[src/rtl/alu_control_seq.sv]
// ALU control decoder with a registered valid/ready handshake and multi-cycle MUL sequencing.
// Defining ALUCTL_STATS_EN adds saturating stat_ops / stat_illegal counters.
module alu_control_seq #(
    parameter int OP_W      = 3,
    parameter int FUNC_W    = 3,
    parameter int MC_CYCLES = 8,
    parameter int CNT_W     = 4
) (
    input  logic              clk,
    input  logic              rst_n,
    input  logic              in_valid,
    output logic              in_ready,
    input  logic [OP_W-1:0]   ALUOp,
    input  logic [FUNC_W-1:0] func,
    input  logic              flush,
    output logic              ctr_valid,
    output logic [2:0]        ALUctr,
    output logic              illegal,
    output logic              mc_busy,
    output logic              mc_done,
`ifdef ALUCTL_STATS_EN
    output logic [15:0]       stat_ops,
    output logic [7:0]        stat_illegal,
`endif
    output logic [1:0]        o_dbg_state
);

    // Handshake: a request is accepted at a rising edge when in_valid && in_ready;
    // its decoded ALUctr/illegal appear after that same edge with ctr_valid high.
    typedef enum logic [1:0] {
        S_IDLE   = 2'd0,
        S_SINGLE = 2'd1,
        S_MULTI  = 2'd2
    } state_t;

    localparam logic [2:0] C_AND = 3'b000;
    localparam logic [2:0] C_OR  = 3'b001;
    localparam logic [2:0] C_ADD = 3'b010;
    localparam logic [2:0] C_XOR = 3'b011;
    localparam logic [2:0] C_NOR = 3'b100;
    localparam logic [2:0] C_SLT = 3'b101;
    localparam logic [2:0] C_SUB = 3'b110;
    localparam logic [2:0] C_MUL = 3'b111;

    state_t           r_state, w_state_nxt;
    logic [2:0]       r_ctr, w_ctr_nxt;
    logic             r_illegal, w_illegal_nxt;
    logic             r_done, w_done_nxt;
    logic [CNT_W-1:0] r_cnt, w_cnt_nxt;

    logic [2:0]       w_code;
    logic             w_dec_ill;
    logic             w_dec_mul;
    logic             w_accept;

    // Combinational decode of the presented request.
    always_comb begin
        w_code    = C_ADD;
        w_dec_ill = 1'b0;
        w_dec_mul = 1'b0;
        if ((ALUOp >> 3) != '0) begin
            w_dec_ill = 1'b1;
        end else if (ALUOp[2:0] == 3'd0) begin
            if ((func >> 3) != '0) begin
                w_dec_ill = 1'b1;
            end else begin
                case (func[2:0])
                    3'd0:    w_code = C_ADD;
                    3'd1:    w_code = C_SUB;
                    3'd2:    w_code = C_AND;
                    3'd3:    w_code = C_OR;
                    3'd4:    w_code = C_SLT;
                    3'd5:    begin w_code = C_MUL; w_dec_mul = 1'b1; end
                    3'd6:    w_code = C_XOR;
                    default: w_dec_ill = 1'b1;
                endcase
            end
        end else begin
            case (ALUOp[2:0])
                3'd1:    w_code = C_ADD;
                3'd2:    w_code = C_SUB;
                3'd3:    w_code = C_AND;
                3'd4:    w_code = C_OR;
                3'd5:    w_code = C_SLT;
                3'd6:    w_code = C_NOR;
                default: w_dec_ill = 1'b1;
            endcase
        end
    end

    assign in_ready = rst_n && (r_state != S_MULTI) && !flush;
    assign w_accept = in_valid && in_ready;

    always_comb begin
        w_state_nxt   = r_state;
        w_ctr_nxt     = r_ctr;
        w_illegal_nxt = r_illegal;
        w_cnt_nxt     = r_cnt;
        w_done_nxt    = 1'b0;
        if (flush) begin
            w_state_nxt   = S_IDLE;
            w_illegal_nxt = 1'b0;
            w_cnt_nxt     = '0;
        end else begin
            case (r_state)
                S_IDLE, S_SINGLE: begin
                    if (w_accept && w_dec_mul) begin
                        w_state_nxt   = S_MULTI;
                        w_ctr_nxt     = C_MUL;
                        w_illegal_nxt = 1'b0;
                        w_cnt_nxt     = CNT_W'(MC_CYCLES - 1);
                    end else if (w_accept) begin
                        w_state_nxt   = S_SINGLE;
                        w_ctr_nxt     = w_code;
                        w_illegal_nxt = w_dec_ill;
                    end else begin
                        w_state_nxt   = S_IDLE;
                        w_illegal_nxt = 1'b0;
                    end
                end
                S_MULTI: begin
                    if (r_cnt == '0) begin
                        w_state_nxt = S_IDLE;
                    end else begin
                        w_cnt_nxt  = r_cnt - CNT_W'(1);
                        // mc_done is registered, so raise it one edge before the counter reaches 0
                        w_done_nxt = (r_cnt == CNT_W'(1));
                    end
                end
                default: begin
                    w_state_nxt   = S_IDLE;
                    w_illegal_nxt = 1'b0;
                    w_cnt_nxt     = '0;
                end
            endcase
        end
    end

    always_ff @(posedge clk or negedge rst_n) begin
        if (!rst_n) begin
            r_state   <= S_IDLE;
            r_ctr     <= 3'b000;
            r_illegal <= 1'b0;
            r_done    <= 1'b0;
            r_cnt     <= '0;
        end else begin
            r_state   <= w_state_nxt;
            r_ctr     <= w_ctr_nxt;
            r_illegal <= w_illegal_nxt;
            r_done    <= w_done_nxt;
            r_cnt     <= w_cnt_nxt;
        end
    end

    assign ctr_valid   = (r_state != S_IDLE);
    assign ALUctr      = r_ctr;
    assign illegal     = r_illegal;
    assign mc_busy     = (r_state == S_MULTI);
    assign mc_done     = r_done;
    assign o_dbg_state = r_state;

`ifdef ALUCTL_STATS_EN
    logic [15:0] r_stat_ops;
    logic [7:0]  r_stat_ill;

    // Counters survive flush; only reset clears them.
    always_ff @(posedge clk or negedge rst_n) begin
        if (!rst_n) begin
            r_stat_ops <= '0;
            r_stat_ill <= '0;
        end else if (w_accept) begin
            if (r_stat_ops != '1) r_stat_ops <= r_stat_ops + 16'd1;
            if (w_dec_ill && (r_stat_ill != '1)) r_stat_ill <= r_stat_ill + 8'd1;
        end
    end

    assign stat_ops     = r_stat_ops;
    assign stat_illegal = r_stat_ill;
`endif

endmodule
[config.mk]
export PLATFORM = ihp-sg13g2
export DESIGN_NAME = alu_control_seq
export DESIGN_NICKNAME = d
export VERILOG_FILES = /design/src/rtl/alu_control_seq.sv
export SDC_FILE = /design/constraint.sdc
export NUM_CORES = 1
export LEC_CHECK = 0
export ABC_AREA = 1
export ABC_CLOCK_PERIOD_IN_PS = 1030
export BUFFER_PORTS_ARGS = -buffer_cell sg13g2_buf_2
export CORE_AREA = 30 30 93 96
export CTS_BUF_LIST = sg13g2_buf_4
export CTS_CLUSTER_SIZE = 8
export DETAILED_ROUTE_END_ITERATION = 6
export DIE_AREA = 0 0 123 126
export SLEW_MARGIN = 20
export SYNTH_ARGS = -nofsm -noshare
export SYNTH_HDL_FRONTEND = slang
export SYNTH_SLANG_ARGS = --single-unit
[constraint.sdc]
create_clock -name clk -period 1.03 [get_ports clk]
set_input_delay 0.206 -clock clk [delete_from_list [all_inputs] [get_ports clk]]
set_output_delay 0.206 -clock clk [all_outputs]
set_load 0.02 [all_outputs]
==> run metrics, run 1 <==
synthesized cell area=around 0.0012 mm²; crit path DAT=between 0.9 and 1 ns; Rel. slew slack=slightly above 90%; # rows=17; max-fanout violation count=0; DP HPWL=2100 µm; Residual DRC=0; hold_buf cts=0; commonest cells after routing, fill and taps aside=19 x buf_2, 15 x nand2_1, 11 x inv_1; Final Max Tran Viols=0; Total GRT Usage=2.33%; Pwr Density=about 660 mW/mm²; final setup skew=0.00290 ns; diode count=0; R2R Path Start=o_dbg_state[1]; final hold vios=0; routed length per placed instance=around 22 µm; n_taps=0; H-Tree Depth=1; kind of critical path=register to register; RSZ-0062 raised after global routing=false; Final ANT Viol Nets=0; cell count after placement=108; CTS Buffer Depth=2; syn nets=96; Worst VDD drop=slightly above 3 mV; R2R setup slack=0.10 ns; period utilization=90.2%; Layout Utilization=36.7%; Period minus WS final=just over 0.9 ns; largest net degree at the start of global routing=8; leak pwr=0.163 µW; CP required=around 1.1 ns; CORE AREA=roughly 0.004 mm²; reg2reg end=r_cnt[0]; most common cell after layout, fill and taps aside=buf_2; area delta synth->final=21.4%; CTS Buf Count=3; wirelength, routed=around 2500 µm; initial core utilization=around 30%; Via-to-Cell Ratio=5.54; CP max FO=5; non-filler cells, final=between 100 and 150; share of cells above drive strength 1=between 30% and 40%; clk slew on worst S/H paths=about 0.04 ns; total power draw=slightly below 1000 µW; fmax=1080 MHz; #FFs+latches synth=11; Worst Setup Start Kind=register; CTS tree=done; vias in the first global route=roughly 620; Cell variety after synth=20; vias post-DR=626; final setup violation count=0; Nets=between 100 and 150; PortBufs=19; 1st-pass router iterations=4; gp weighted congestion=0.520; die width=~120 µm; Syn. warnings=1; initial DRC count=32; Max-cap violations=0; Root Buffer=buf_4; Seq/Total Area, Yosys=44.5%; outcome=finished, final reports clean; Setup crit start=o_dbg_state[1]; Slew @ Worst Pin=slightly below 0.2 ns; I/O Pins=20; first-pass GRT wire length=between 3000 and 4000 µm; Final TNS setup=0 ns; Die Area=roughly 0.015 mm²; initial antenna violation count=0; Sink Count=11; Fin Hold WS=roughly 0.29 ns; CP Capture Type=register; Die Y=126 µm; hold depth=1; GRT overflow=0; Worst Hold Class=register to register; syn_area_per_cell=roughly 14 µm²; worst-case reg-to-reg path depth=9; Worst Setup EP=r_cnt[0]; Gate Count Post-Synth=between 80 and 90; worst skew pair latency=0.17 ns
how the worst min path moves through the flow:
stage                  start  slack [ns]       to
finish              r_cnt[3]        0.29  mc_done
global route        r_cnt[3]        0.30  mc_done
CTS                 r_cnt[3]        0.29  mc_done
detailed placement  r_cnt[3]        0.28  mc_done
global placement    r_cnt[3]        0.27  mc_done
floorplan           r_cnt[3]        0.25  mc_done
power by group:
part	total [µW]	switching, µW	internal (µW)
clock network	202	92.3	110
registers	633	17.1	616
logic	135	73.7	61.6
cell type report:
cell class / count / area, µm²
clock buffer: 3 / 43.5
inverter: 12 / 76.2
clock inverter: 1 / 5.44
timing repair buffer: 23 / 209
sequential: 11 / 541
multi-input combinational: 63 / 597
fill: 273 / 2540
per-layer routing:
metal	part of all wire, %	track usage (%)	wire (µm)
Metal3	42	3.53	1060
Metal4	2.5	0	64
Metal5	0	0	0
Metal2	56	6.12	1410
state kept, by name, indices dropped and copies added (netlist names):
register and cells:
ALUctr 3, illegal 1, mc_done 1, o_dbg_state 2, r_cnt 4
synth_stat cells (all sizes together):
library cell	n	area [µm²]
xnor2	1	14.5
nand3	8	72.6
nand2	18	142
a22oi	1	10.8
nor2	11	90.7
inv	12	76.2
nand2b	3	38.1
o21ai	9	81.6
dfrbpq	11	539
a21o	1	12.7
nand3b	2	25.4
a21oi	3	27.2
nor2b	1	12.7
nor3	2	18.1
xor2	1	14.5
mux2	2	36.3
critical path, cell delays in order (launching register included):
cell      delay (ns)
dfrbpq_2        0.23
inv_4           0.04
nor2_2          0.06
nand2b_2        0.12
inv_4           0.05
nand3_1         0.08
buf_4           0.11
nand2_2         0.04
nand2_1         0.05
nand2_1         0.03
repair_timing:
item                                    CTS  global route
endpoints found under the setup margin    0             3
setup buffers                             0             1
hold endpoints to repair                  0             0
resized for setup                         0             1
cell families after synthesis:
family	share of synthesized area (%)
muxes	2.99
xor gates and xnor gates	2.40
buffers and inverters	6.29
and+or+nand+nor	32.9
AOI/OAI and AO/OA	10.9
DFF	44.5
through the flow:
stage / cell area [µm²] / worst slack, ns
2_1_floorplan: 1210 / 0.0474
3_3_place_gp: 1410 / 0.0863
3_5_place_dp: 1410 / 0.0554
4_1_cts: 1460 / 0.0359
5_1_grt: 1470 / 0.0208
6_report: 1470 / 0.101
Note: power is estimated with default switching activity, not from simulation.
==> inputs of run 2 (changes only) <==
- PLACE_DENSITY_LB_ADDON: unset -> 0.05
==> run 2 against run 1 <==
Setup slack better by 0.0022 ns. Register-to-register slack about the same. Global-route usage increased by 0.12 points. Cell count up 0.88%. Largest power group unchanged. Die area did not move. Clock skew grew 0.0020 ns. Cell area shrank 0.12%. Maximum frequency increased by 0.24%. Critical endpoint is now in_ready. Sequential share of layout area down 0.078 points. Critical path depth fell by 5.
==> run metrics, run 2 (synthesis results as in run 1) <==
largest net degree at the start of global routing=9; final setup skew=approximately 0.0049 ns; CP Capture Type=primary output; CP required=roughly 0.8 ns; Via-to-Cell Ratio=between 5 and 6; GRT Metal3 Usage=between 4 and 5%; fill count=280; Final Max Tran Viols=0; CTS Buffer Depth=2; GRT overflow=0; PortBufs=19; multi-input combinational cell area=roughly 600 µm²; Total GRT Usage=2.45%; CTS Buf Count=3; H-Tree Depth=1; reg2reg end=r_cnt[1]; vias in the first global route=699; initial DRC count=16; Psw=around 190 µW; I/O Pins=20; 1st-pass router iterations=4; diode count=0; period utilization=between 80% and 90%; R2R setup slack=0.10 ns; Max-cap violations=0; Worst Hold Class=register to register; P_int=788 µW; Period minus WS final=roughly 0.93 ns; initial core utilization=between 30% and 40%; Sequential Power Share=between 60% and 70%; crit path DAT=0.72 ns; Die Area=about 0.015 mm²; Worst Setup EP=in_ready; area delta synth->final=21.3%; combinational share of power=around 14%; n_taps=0; area after detailed placement=0.00142 mm²; gp weighted congestion=around 0.5; leak pwr=roughly 0.16 µW; Place WS=between 0.06 and 0.07 ns; # rows=17; Post-CTS Resized=0; first-pass GRT wire length=about 4200 µm; kind of critical path=register to primary output; Sink Count=11; final hold vios=0; Worst VDD drop=3.02 mV; clk slew on worst S/H paths=0.05 ns; CORE AREA=~0.004 mm²; most common cell after layout, fill and taps aside=buf_2; Metal2 Use GR=roughly 5.4%; R2R Path Start=o_dbg_state[1]; Final TNS setup=0 ns; outcome=finished, final reports clean; die width=around 120 µm; worst skew pair latency=0.17 ns; CP max FO=5; Rel. slew slack=between 90 and 100%; RSZ-0062 raised after global routing=false; CTS tree=done; Clock power frac=a little over a fifth; Root Buffer=buf_4; Pwr Density=between 600 and 700 mW/mm²; Residual DRC=0; total power draw=977 µW; Post-CTS Setup Repair Bufs=0; share of cells above drive strength 1=28.9%; Nets=about 130; Worst Setup Start Kind=register; Die Y=126 µm; initial antenna violation count=0; busiest grt layer=Metal2; worst-case reg-to-reg path depth=7; switching share of power=between 10% and 20%; register area=about 540 µm²; Post-Layout Inst Area=approximately 0.0015 mm²; wirelength, routed=2620 µm; routed length per placed instance=23.0 µm; Setup crit start=o_dbg_state[1]; Largest register FFs=4; max-fanout violation count=0; hold_buf cts=0; final setup violation count=0; vias post-DR=616; DP HPWL=2170 µm; worst setup margin=0.103 ns; fmax=roughly 1100 MHz; largest register by flop count=r_cnt; commonest cells after routing, fill and taps aside=19 x buf_2, 15 x nand2_1, 11 x dfrbpq_1, 11 x inv_1, 9 x o21ai_1; Slew @ Worst Pin=0.248 ns; Metal4 Use GR=0%; Final ANT Viol Nets=0
[run 2: cell types whose count changed in the layout (fill, tap and decap cells not counted)]
cell      before  now
buf_1          3    5
buf_4          4    3
dfrbpq_1      10   11
dfrbpq_2       1    0
[run 2: critical path, cell delays in order (launching register included)]
cell and delay, ns:
dfrbpq_1 0.25, nand2_1 0.09, nand2_1 0.07, inv_1 0.04, buf_2 0.10
[run 2: metrics by stage]
step,hold slack [ns],util [%],std cells
global route,0.306,36.7,114
finish,0.285,36.7,114
global placement,0.280,35.4,110
detailed placement,0.282,35.4,110
floorplan,0.251,-,86
CTS,0.295,36.7,114
[run 2: how the worst min path moves through the flow]
stage,cells past startpoint,slack [ns],start,endpoint
after global placement,1,0.28,r_cnt[3],mc_done
after detailed placement,1,0.28,r_cnt[3],mc_done
after floorplan,1,0.25,r_cnt[3],mc_done
final,1,0.29,r_cnt[3],mc_done
after global routing,1,0.31,r_cnt[3],mc_done
after CTS,1,0.29,r_cnt[3],mc_done
[run 2: routing by layer]
metal / part of all wire (%) / vias up / wire length, µm
Metal4: 0.76 / 0 / 20
Metal2: 48 / 269 / 1250
Metal1: - / 343 / -
Metal5: 0 / - / 0
Metal3: 52 / 4 / 1350
[run 2: area by class of cell]
cell class	count	share of cell area, %
flip-flops and latches	11	36.7
inverters	12	5.19
clock inverters	1	0.370
clock buffers	3	2.96
repair buffers	24	14.2
multi-input cells	63	40.6
[run 2: power groups by stage]
stage	clock network, µW	logic, µW	registers (µW)
after floorplan	0	63.6	651
after global placement	0	139	640
after detailed placement	0	139	640
after CTS	220	140	632
after global routing	236	153	634
final	209	136	631
==> inputs of run 3 (changes only) <==
- CTS_BUF_LIST: sg13g2_buf_4 -> unset
- PLACE_DENSITY: unset -> 0.49
- PLACE_DENSITY_LB_ADDON: 0.05 -> unset
==> run 3 against run 2 <==
Highest routed layer unchanged. Cell count is the same. Largest power group unchanged. Clock power shrank 27%. Total power shrank 6.3%.
==> run metrics, run 3 (synthesis results as in run 1) <==
Post-Layout Inst Area=between 0.001 and 0.0015 mm²; commonest cells after routing, fill and taps aside=22 x buf_2, 15 x nand2_1, 11 x dfrbpq_1, 11 x inv_1, 9 x o21ai_1; Worst Setup Start Kind=register; Post-CTS Resized=0; final setup violation count=0; crit path DAT=0.97 ns; Cell Chain, Critical Path=nor3_1 -> nand3_1 -> nand2_2 -> nand2_1 -> nand2_1; fill count=about 290; Die Area=0.0155 mm²; I/O Pins=20; initial core utilization=between 30 and 40%; initial antenna violation count=0; area after detailed placement=~0.0014 mm²; gp weighted congestion=slightly above 0.5; Post-CTS Setup Repair Bufs=0; CTS Buf Count=3; Worst Hold Class=primary input to register; Layout Utilization=a little over a third; vias post-DR=599; largest net degree at the start of global routing=7; final setup skew=about 0.010 ns; Nets=approximately 130; DP HPWL=between 2000 and 2500 µm; Slew @ Worst Pin=0.196 ns; first-pass GRT wire length=around 4000 µm; Final TNS setup=0 ns; Root Buffer=buf_2; outcome=finished, final reports clean; Critical-path top delay cell=dfrbpq_1; fmax=about 1100 MHz; Largest register FFs=4; leak pwr=about 0.16 µW; largest stage delay on the critical path=between 0.2 and 0.3 ns; GRT overflow=0; kind of critical path=register to register; CTS tree=done; share of cells above drive strength 1=between 20% and 30%; largest register by flop count=r_cnt; Metal3 wire len=between 1000 and 1500 µm; period utilization=roughly nine tenths; most common cell after layout, fill and taps aside=buf_2; Final Max Tran Viols=0; hold_buf cts=0; uppermost layer routed=Metal4; diode count=0; Final ANT Viol Nets=0; CP Capture Type=register; clk slew on worst S/H paths=about 0.07 ns; Period minus WS final=about 0.91 ns; Total GRT Usage=roughly 2.4%; # rows=17; final hold vios=0; max-fanout violation count=0; vias in the first global route=654; CTS Buffer Depth=2; die width=roughly 120 µm; Residual DRC=0; H-Tree Depth=1; Metal4 WL=about 26 µm; CP max FO=6; Die Y=~130 µm; Via-to-Cell Ratio=approximately 5.3; wirelength, routed=2590 µm; 1st-pass router iterations=4; CP required=between 1 and 1.5 ns; cell count after placement=110; Worst VDD drop=3.25 mV; Pwr Density=629 mW/mm²; Crit path top cell by count=nand2_1; area delta synth->final=19.9%; Max-cap violations=0; n_taps=0; initial DRC count=11; routed length per placed instance=roughly 23 µm; Rel. slew slack=between 90 and 100%; RSZ-0062 raised after global routing=false; Sink Count=11; CORE AREA=0.00401 mm²; worst skew pair latency=0.17 ns; PortBufs=19; non-filler cells, final=between 100 and 150; Metal2 wire length=between 1000 and 1500 µm
-- run 3: changes by cell type in the layout (fill, tap and decap cells not counted) --
| cell | delta |
|---|---|
| buf_2 | +3 |
| buf_4 | -3 |
-- run 3: worst max-delay path: cells and delay by family, from the launching register on --
kind	cells	cell delay, ns
DFF	1	0.25
and+or+nand+nor	5	0.55
-- run 3: area by class of cell --
type | count | area (µm²) | area share (%)
repair buffers | 24 | 209 | 14.4
clock inverters | 1 | 5.44 | 0.375
clock buffers | 3 | 27.2 | 1.87
inverters | 12 | 76.2 | 5.24
multi-input cells | 63 | 597 | 41.1
flip-flops and latches | 11 | 539 | 37.1
-- run 3: through the flow --
stage	total power [µW]	hold slack, ns	setup slack [ns]
final	915	0.299	0.118
after global routing	956	0.285	0.0298
after CTS	928	0.293	0.100
after detailed placement	779	0.277	0.0767
after global placement	777	0.271	0.0655
after floorplan	714	0.251	0.0474
-- run 3: final timing paths --
check	from	end	slack, ns	depth (start not counted)
max	r_cnt[0]	r_cnt[0]	0.12	5
min	in_valid	o_dbg_state[0]	0.30	4
max reg2reg	r_cnt[0]	r_cnt[0]	0.12	5
min reg2reg	r_cnt[3]	mc_done	0.31	1
max in group asynchronous	rst_n	o_dbg_state[0]	0.38	3
min in group asynchronous	rst_n	r_cnt[1]	0.39	2
-- run 3: per-layer routing --
| metal | global-route usage [%] | vias to the layer above |
|---|---|---|
| Metal4 | 0 | 0 |
| Metal5 | 0 | - |
| Metal3 | 4.14 | 6 |
| Metal1 | - | 342 |
| Metal2 | 5.59 | 251 |
-- run 3: power by group --
part | internal, µW | total [µW] | switching [µW]
logic | 61.2 | 133 | 72.1
registers | 613 | 629 | 16.9
clock network | 61.2 | 152 | 90.5
